$ cat src/rtl/fetch_pkg.sv
// Shared constants and the queue-entry layout for the instruction-fetch stage.
package fetch_pkg;

    localparam logic [31:0] INSTR_NOP = 32'h0;
    localparam int unsigned PC_INC    = 4;

    // Reference entry layout at the default 32-bit widths; fetch_queue builds a
    // width-parameterised equivalent with the same field order.
    typedef struct packed {
        logic [31:0] instr;
        logic [31:0] pc_plus_4;
    } fetch_entry_t;

endpackage

$ cat src/rtl/fetch_fifo.sv
// DEPTH-entry synchronous FIFO with push/pop/flush; head entry is read combinationally
// so a push is visible the cycle after it is written, with no same-cycle bypass.
module fetch_fifo
    import fetch_pkg::*;
#(
    parameter int WIDTH = 64,
    parameter int DEPTH = 4
) (
    input  logic                     clk,
    input  logic                     srst,
    input  logic                     push,
    input  logic [WIDTH-1:0]         push_data,
    input  logic                     pop,
    input  logic                     flush,
    output logic [WIDTH-1:0]         head_data,
    output logic [$clog2(DEPTH):0]   count
);

    localparam int PTR_W = $clog2(DEPTH);

    logic [WIDTH-1:0] mem [DEPTH];
    logic [PTR_W-1:0] wr_ptr_reg;
    logic [PTR_W-1:0] rd_ptr_reg;
    logic [PTR_W:0]   count_reg;

    // DEPTH is a power of two, so the pointers wrap on their own.
    always_ff @(posedge clk) begin
        if (srst || flush) begin
            wr_ptr_reg <= '0;
            rd_ptr_reg <= '0;
            count_reg  <= '0;
        end else begin
            if (push) begin
                wr_ptr_reg <= wr_ptr_reg + 1'b1;
            end
            if (pop) begin
                rd_ptr_reg <= rd_ptr_reg + 1'b1;
            end
            count_reg <= count_reg + (PTR_W+1)'(push) - (PTR_W+1)'(pop);
        end
    end

    always_ff @(posedge clk) begin
        if (push && !srst && !flush) begin
            mem[wr_ptr_reg] <= push_data;
        end
    end

    always_ff @(posedge clk) begin
        if (!srst && !flush) begin
            assert (!(push && !pop && count_reg == (PTR_W+1)'(DEPTH)));
            assert (!(pop && count_reg == '0));
        end
    end

    assign head_data = mem[rd_ptr_reg];
    assign count     = count_reg;

endmodule

$ cat src/rtl/fetch_queue.sv
// Instruction-fetch stage: owns the fetch PC, issues one read per cycle and buffers words
// for decode. Define FETCH_PERF_EN to add the perf_fetched/perf_stall/perf_flush counters.
module fetch_queue
    import fetch_pkg::*;
#(
    parameter int                ADDR_W   = 32,
    parameter int                DATA_W   = 32,
    parameter int                DEPTH    = 4,
    parameter logic [ADDR_W-1:0] RESET_PC = '0
) (
    input  logic              clk,
    input  logic              reset,
    input  logic              redirect_valid,
    input  logic [ADDR_W-1:0] redirect_pc,
    output logic [ADDR_W-1:0] imem_addr,
    output logic              imem_req,
    input  logic [DATA_W-1:0] imem_rdata,
    output logic              instr_valid,
    input  logic              instr_ready,
    output logic [DATA_W-1:0] instr,
    output logic [ADDR_W-1:0] pc_plus_4
`ifdef FETCH_PERF_EN
    ,
    output logic [31:0]       perf_fetched,
    output logic [31:0]       perf_stall,
    output logic [31:0]       perf_flush
`endif
);

    localparam int CNT_W = $clog2(DEPTH) + 1;

    typedef struct packed {
        logic [DATA_W-1:0] instr;
        logic [ADDR_W-1:0] pc_plus_4;
    } entry_t;

    logic [ADDR_W-1:0] pc_f_reg;
    logic [ADDR_W-1:0] tag_reg;
    logic              inflight_reg;
    logic [CNT_W-1:0]  fifo_count;
    logic [CNT_W:0]    occupancy;
    logic              room;
    logic              issue;
    logic              push;
    logic              pop;
    logic              head_valid;
    entry_t            push_entry;
    entry_t            head_entry;
    logic              unused_pc_bits;

    assign unused_pc_bits = &{1'b0, redirect_pc[1:0]};

    // The in-flight read reserves a slot, so a full queue can never be overrun.
    assign occupancy  = {1'b0, fifo_count} + (CNT_W+1)'(inflight_reg);
    assign room       = occupancy < (CNT_W+1)'(DEPTH);
    assign issue      = !reset && !redirect_valid && room;
    assign push       = inflight_reg && !redirect_valid;
    assign head_valid = fifo_count != '0;
    assign pop        = head_valid && instr_ready && !redirect_valid;

    assign push_entry = '{instr: imem_rdata, pc_plus_4: tag_reg + ADDR_W'(PC_INC)};

    fetch_fifo #(
        .WIDTH ($bits(entry_t)),
        .DEPTH (DEPTH)
    ) u_fifo (
        .clk       (clk),
        .srst      (reset),
        .push      (push),
        .push_data (push_entry),
        .pop       (pop),
        .flush     (redirect_valid),
        .head_data (head_entry),
        .count     (fifo_count)
    );

    always_ff @(posedge clk) begin
        if (reset) begin
            pc_f_reg     <= RESET_PC;
            tag_reg      <= '0;
            inflight_reg <= 1'b0;
        end else begin
            inflight_reg <= issue;
            if (issue) begin
                tag_reg <= pc_f_reg;
            end
            if (redirect_valid) begin
                pc_f_reg <= {redirect_pc[ADDR_W-1:2], 2'b00};
            end else if (issue) begin
                pc_f_reg <= pc_f_reg + ADDR_W'(PC_INC);
            end
        end
    end

    assign imem_addr   = pc_f_reg;
    assign imem_req    = issue;
    assign instr_valid = head_valid;
    assign instr       = head_valid ? head_entry.instr : DATA_W'(INSTR_NOP);
    assign pc_plus_4   = head_valid ? head_entry.pc_plus_4 : '0;

`ifdef FETCH_PERF_EN
    logic [31:0] perf_fetched_reg;
    logic [31:0] perf_stall_reg;
    logic [31:0] perf_flush_reg;

    always_ff @(posedge clk) begin
        if (reset) begin
            perf_fetched_reg <= '0;
            perf_stall_reg   <= '0;
            perf_flush_reg   <= '0;
        end else begin
            if (push && perf_fetched_reg != '1) begin
                perf_fetched_reg <= perf_fetched_reg + 32'd1;
            end
            if (!redirect_valid && !room && perf_stall_reg != '1) begin
                perf_stall_reg <= perf_stall_reg + 32'd1;
            end
            if (redirect_valid && perf_flush_reg != '1) begin
                perf_flush_reg <= perf_flush_reg + 32'd1;
            end
        end
    end

    assign perf_fetched = perf_fetched_reg;
    assign perf_stall   = perf_stall_reg;
    assign perf_flush   = perf_flush_reg;
`endif

endmodule

$ cat config.mk
export PLATFORM = ihp-sg13g2
export DESIGN_NAME = fetch_queue
export DESIGN_NICKNAME = d
export VERILOG_FILES = /design/src/rtl/fetch_pkg.sv /design/src/rtl/fetch_fifo.sv /design/src/rtl/fetch_queue.sv
export SDC_FILE = /design/constraint.sdc
export NUM_CORES = 1
export LEC_CHECK = 0
export ABC_AREA = 1
export BUFFER_PORTS_ARGS = -buffer_cell sg13g2_buf_4
export CORE_MARGIN = 20
export CORE_UTILIZATION = 55
export CTS_CLUSTER_DIAMETER = 200
export DETAILED_ROUTE_END_ITERATION = 7
export GPL_TIMING_DRIVEN = 0
export PLACE_DENSITY_LB_ADDON = 0.08
export SETUP_SLACK_MARGIN = 0.2
export SLEW_MARGIN = 30
export SYNTH_ARGS = -nofsm -noshare
export SYNTH_HDL_FRONTEND = slang
export SYNTH_SLANG_ARGS = --single-unit
export TNS_END_PERCENT = 10
$ cat constraint.sdc
create_clock -name clk -period 3.1 [get_ports clk]
set_input_delay 0.465 -clock clk [delete_from_list [all_inputs] [get_ports clk]]
set_output_delay 0.465 -clock clk [all_outputs]
set_load 0.03 [all_outputs]
==> results of run 1 <==
-- worst register-to-register path, delay by kind of cell (launching register included) --
family,cells,stage delay (ns)
buffers and inverters,34,2.47
xor gates and xnor gates,1,0.22
DFF,1,0.19
and+or+nand+nor,3,0.13
AOI/OAI and AO/OA,1,0.13
-- layout make-up --
cell class | instances | area [um^2] | area share
buffer | 133 | 1010 | 0.0277
clock buffer | 49 | 2030 | 0.0556
clock inverter | 1 | 7.26 | 0.000199
inverter | 173 | 942 | 0.0258
multi-input combinational | 1174 | 10500 | 0.288
sequential | 318 | 15600 | 0.427
tie | 322 | 2340 | 0.0641
timing repair buffer | 388 | 4040 | 0.111
-- layer usage --
metal	vias to the layer above	wire (um)
Metal1	7390	-
Metal3	546	27800
Metal5	-	0
Metal2	6712	35900
Metal4	0	4100
-- cell usage after synthesis --
master / count / area share
nand3b_1: 1 / 0.00045
nor2_1: 160 / 0.042
dfrbpq_1: 318 / 0.56
nand2_2: 7 / 0.0027
nand4_1: 5 / 0.0019
xnor2_1: 19 / 0.0099
nand2_1: 153 / 0.040
buf_4: 1 / 0.00052
mux2_1: 6 / 0.0039
o21ai_1: 206 / 0.067
xor2_1: 5 / 0.0026
nand3_1: 92 / 0.030
nor3_2: 8 / 0.0047
nand2b_1: 136 / 0.044
tiehi: 1 / 0.00026
a21oi_1: 325 / 0.11
nor2b_1: 3 / 0.00097
a22oi_1: 27 / 0.010
nor2_2: 5 / 0.0019
buf_16: 1 / 0.0016
and2_1: 1 / 0.00032
tielo: 1 / 0.00026
a221oi_1: 2 / 0.0010
nor3_1: 13 / 0.0042
inv_1: 173 / 0.034
buf_1: 131 / 0.034
-- kinds of logic (layout without fill, tap and decap cells) --
logic type / Yosys count / count (layout) / share of synthesized area
compound gates: 560 / 560 / 0.184
mux: 6 / 6 / 0.00389
buf+inv: 306 / 744 / 0.0698
flops: 318 / 318 / 0.557
other cells: 2 / 322 / 0.000519
simple gates: 584 / 584 / 0.172
xor+xnor: 24 / 24 / 0.0125
-- power breakdown --
group | internal (mW) | switching (mW) | total [mW]
combinational | 0.325 | 0.426 | 0.751
sequential | 5.94 | 0.118 | 6.06
clock | 2.08 | 1.19 | 3.27
total | 8.35 | 1.73 | 10.1
-- final timing paths --
| path | start | end | slack (ns) | depth (start not counted) |
|---|---|---|---|---|
| worst max register to register | tag_reg[2]$_SDFFE_PP0P_ | u_fifo.mem[1][6]$_DFFE_PP_ | -0.18 | 39 |
| worst min register to register | u_fifo.mem[2][36]$_DFFE_PP_ | u_fifo.mem[2][36]$_DFFE_PP_ | 0.29 | 2 |
| worst min-delay path | u_fifo.mem[2][36]$_DFFE_PP_ | u_fifo.mem[2][36]$_DFFE_PP_ | 0.29 | 2 |
| worst max-delay path | tag_reg[2]$_SDFFE_PP0P_ | u_fifo.mem[1][6]$_DFFE_PP_ | -0.18 | 39 |
-- what timing repair did --
item / CTS / global route
gates cloned: 0 / 0
resized for setup: 1 / 42
pin swaps: 12 / 20
endpoints found under the setup margin: 27 / 57
setup buffers: 67 / 42
hold buffers: 0 / 0
-- per-stage QoR --
step                worst slack [ns]  setup TNS [ns]  cell area, um^2  hold WS [ns]
floorplan                      0.451               0            30300         0.266
finish                        -0.184          -0.926            36500         0.287
global route                  -0.310           -7.80            36500         0.300
CTS                            0.199               0            36000         0.287
detailed placement            -0.190           -1.33            33500         0.279
global placement             0.00104               0            32600         0.276
==> impl_results.md, run 1 <==
* Crit path DAT at 3.46 ns
* Clock Path Buffers at 3
* Share of post-route cells with drive strength above 1 at 0.108
* Rel. slew slack at 0.869
* Flops & latches, synth at 318
* Clock Sinks at 318
* DRC viols at 0
* Row cnt at 58
* Max Cap Viol at 0
* Worst ir drop on vdd at between 0.005 and 0.006 V
* Die Height at 265 um
* Metal3 GRT Util at 0.181
* Final cell utilization of the core at 0.739
* Initial antenna violation count at 0
* Max reg flops at 248
* GR Overflow Total at 0
* Avg WL per Cell at around 27 um
* Most common cell after layout, fill and taps aside: buf_1
* Core Area at 0.0494 mm^2
* Most used cell along the critical path: buf_1
* Tmin final at approximately 3.3 ns
* First-iteration detailed-routing DRC count at 942
* Fin. Hold Viols at 0
* Die span in x at 265 um
* Post-detail-place hpwl at 50600 um
* Largest net degree at the start of global routing at 9
* First-pass DRT Iterations at 5
* Area grow syn2layout at 30.4%
* DIE AREA at approximately 0.070 mm^2
* Failing checks: setup timing
* Final-report max-slew violation count at 0
* Critical path's slowest cell: xnor2_1
* Post-synthesis sequential area ratio at 0.557
* Most frequent cells in the layout: 333 x buf_1, 318 x tiehi, 315 x a21oi_1, 315 x dfrbpq_1, 206 x o21ai_1
* Synthesized instance count at 1800
* Root buf cell: buf_8
* RSZ-0062 raised after global routing: yes
* CP peak stage delay at 0.22 ns
* Gr usage total at 0.124
* Routability cong. at 0.533
* Overall Power at 10.1 mW
* Skew final at 0.0124 ns
* IO Pins at around 170
* Routed WL at 67900 um
* Setup CP Type: reg2reg
* H-Tree Depth at 3
* Metal2 Use GR at 0.321
* Yosys warns at 1
* Final std cells w/o fill at 2558
* Fin nets at 2627
* CP endpoint kind: flop
* CP bufs+invs at 34
* Max frequency at 304 MHz
* Mean number of vias per cell at 5.73
* Crit path max-delay family: buffers and inverters
* Setup WS post-layout at -0.184 ns
* GR peak layer: Metal2
* HP Class: reg2reg
* CP Launch Type: flop
* Worst-Margin Slew at approximately 0.33 ns
* Max-fanout violation count at 0
* Clock transition at path regs at 0.03 ns
* Worst Path Required at 3.27 ns
* Period Utilization, post-route at 1.06
* Cell Area, Synth at 0.0280 mm^2
* Pwr dens at 277 mW/mm^2
* Yosys cell types at 26
* Outcome: finished with violations
* Vias in the first global route at 14541
* Crit-path max FO at 4
* Static Leak at 1030 nW
* Grt Metal4 use at 0.0104
* First-pass GRT wire length at 102000 um
* Worst skew pair latency at 0.32 ns
* N_taps at 0
* Starting Density at 0.567
* Synth Area per Inst at 15.5 um^2
* # fillers at 2251
* Finish-stage setup viols at 15
* CTS tree: built
* Dpl cells at approximately 2400
* Remaining antenna violation count at 0
* # port buffers at 157
* Cts bufs inserted at 49
* Ant. Diodes at 0
* DR vias at 14648
(Power assumes the default switching activity.)
==> run 2: changes to the inputs <==
==> constraint.sdc (replaced) <==
create_clock -name clk -period 3.1 [get_ports clk]
set_input_delay 0.62 -clock clk [delete_from_list [all_inputs] [get_ports clk]]
set_output_delay 0.62 -clock clk [all_outputs]
set_load 0.03 [all_outputs]
==> run 2 against run 1 <==
Against the previous run:
- the flow still finishes with violations (setup timing)
- final cell count hardly changed
- worst hold slack better by 0.00085 ns
- die area is the same
- core utilization up 0.48 points
- critical path depth is the same
- maximum frequency fell by 0.58%
- highest routed layer is now Metal5
==> impl_results.md, run 2 (synthesis gave the netlist of run 1 again) <==
* Outcome: finished with violations
* Failing checks: setup timing
* CP peak stage delay at 0.24 ns
* Vias in the first global route at roughly 15000
* First-iteration detailed-routing DRC count at 970
* HP Class: reg2reg
* Critical path's slowest cell: xnor2_1
* Overall Power at 10.1 mW
* Most used cell along the critical path: buf_1
* GR Overflow Total at 0
* Most frequent cells in the layout: 328 x buf_1, 318 x tiehi, 315 x a21oi_1, 315 x dfrbpq_1, 206 x o21ai_1
* Fin. Hold Viols at 0
* Max frequency at 303 MHz
* Worst ir drop on vdd at 0.00568 V
* Min-delay src: u_fifo.mem[2][36]$_DFFE_PP_
* H-Tree Depth at 3
* Gr usage total at 0.124
* N_taps at 0
* Worst Reg-to-Reg Cells at 39
* Post-detail-place hpwl at 50600 um
* Cts hold-fix bufs at 0
* Register area at 0.0156 mm^2
* DIE AREA at 0.0705 mm^2
* Routability cong. at around 0.53
* Setup CP Type: reg2reg
* Pwr dens at roughly 270 mW/mm^2
* Static Leak at ~1000 nW
* Row cnt at 58
* R2r setup slk at -0.20 ns
* DR vias at approximately 15000
* Worst Path Required at approximately 3.3 ns
* Most common cell after layout, fill and taps aside: buf_1
* Routed WL at roughly 68000 um
* Max Cap Viol at 0
* Ant. Diodes at 0
* Worst Hold Depth at 2
* Largest net degree at the start of global routing at 9
* Hold Path End: u_fifo.mem[2][36]$_DFFE_PP_
* Mean number of vias per cell at 5.74
* CTS tree: built
* Period Utilization, post-route at 1.07
* First-pass GRT wire length at 102000 um
* Final cell utilization of the core at 0.744
* Crit path DAT at 3.47 ns
* Max-fanout violation count at 0
* Die Height at 265 um
* CP Launch Type: flop
* Initial antenna violation count at 0
* Starting Density at 0.567
* Max reg flops at 248
* # fillers at roughly 2200
* First-pass DRT Iterations at 5
* # port buffers at 157
* Tmin final at roughly 3.3 ns
* CP endpoint kind: flop
* Avg WL per Cell at 26.7 um
* Worst skew pair latency at 0.32 ns
* Finish-stage setup viols at 8
* Reg2Reg Launch Point: tag_reg[2]$_SDFFE_PP0P_
* Cts bufs inserted at 49
* Root buf cell: buf_8
* Worst-Margin Slew at between 0.3 and 0.4 ns
* Rel. slew slack at 0.877
* Crit-path max FO at 4
* Clock Sinks at ~320
* Area grow syn2layout at 31.2%
* IO Pins at 166
* Clock transition at path regs at roughly 0.03 ns
* Final-report max-slew violation count at 0
* Core Area at ~0.049 mm^2
* Setup WS post-layout at -0.204 ns
* DRC viols at 0
* Skew final at 0.0133 ns
* Share of post-route cells with drive strength above 1 at 0.111
* Die span in x at 265 um
* Clock Path Buffers at 3
* RSZ-0062 raised after global routing: yes
* Total negative slack at -1.06 ns
* Remaining antenna violation count at 0
* Fin nets at 2628
* Reg2reg end: u_fifo.mem[1][6]$_DFFE_PP_
* Multi-input logic area at 0.0105 mm^2
==> run 2: power by group <==
group	switching, mW	total (mW)	internal, mW
Clock	1.19	3.28	2.08
Sequential	0.117	6.06	5.94
Combinational	0.427	0.753	0.326
Total	1.74	10.1	8.35
==> run 2: layout make-up <==
class / instances / share of cell area
buffer: 133 / 0.0275
multi-input combinational: 1174 / 0.286
tie: 322 / 0.0637
inverter: 173 / 0.0257
clock buffer: 49 / 0.0552
clock inverter: 1 / 0.000198
sequential: 318 / 0.425
timing repair buffer: 389 / 0.117
==> run 2: timing repair <==
action                     4_1_cts  5_1_grt
resized for setup                3       58
pin swaps                       13       27
hold endpoints to repair         0        0
setup buffers                   68       42
gates cloned                     0        0
setup endpoints to repair       28       57
==> run 2: how the worst max path moves through the flow <==
stage                     cells past startpoint                    start                          end
after global placement                       22  tag_reg[2]$_SDFFE_PP0P_  u_fifo.mem[3][30]$_DFFE_PP_
after CTS                                    37  tag_reg[2]$_SDFFE_PP0P_  u_fifo.mem[0][14]$_DFFE_PP_
after global routing                         39  tag_reg[2]$_SDFFE_PP0P_   u_fifo.mem[1][6]$_DFFE_PP_
after floorplan                              24  tag_reg[2]$_SDFFE_PP0P_  u_fifo.mem[3][31]$_DFFE_PP_
after detailed placement                     22  tag_reg[2]$_SDFFE_PP0P_  u_fifo.mem[0][30]$_DFFE_PP_
final                                        39  tag_reg[2]$_SDFFE_PP0P_   u_fifo.mem[1][6]$_DFFE_PP_
==> run 2: metal layers <==
metal	wire (um)	track usage
Metal2	36300	0.321
Metal3	27900	0.181
Metal4	4160	0.0110
Metal5	25	0
==> run 2: worst max-delay path, delay by kind of cell (launching register included) <==
kind	cells	cell delay (ns)
buffers and inverters	34	2.40
XOR/XNOR	1	0.24
flip-flops	1	0.20
AND/OR/NAND/NOR	3	0.20
AO/OA/AOI/OAI	1	0.14
==> run 2: through the flow <==
step                instances  cell area [um^2]  setup WS, ns  hold WS (ns)
floorplan                2120             30300         0.451         0.266
global placement         2277             32600       0.00104         0.276
detailed placement       2399             33500        -0.190         0.279
CTS                      2517             36000         0.173         0.287
global route             2559             36700        -0.324         0.300
finish                   2559             36700        -0.204         0.288
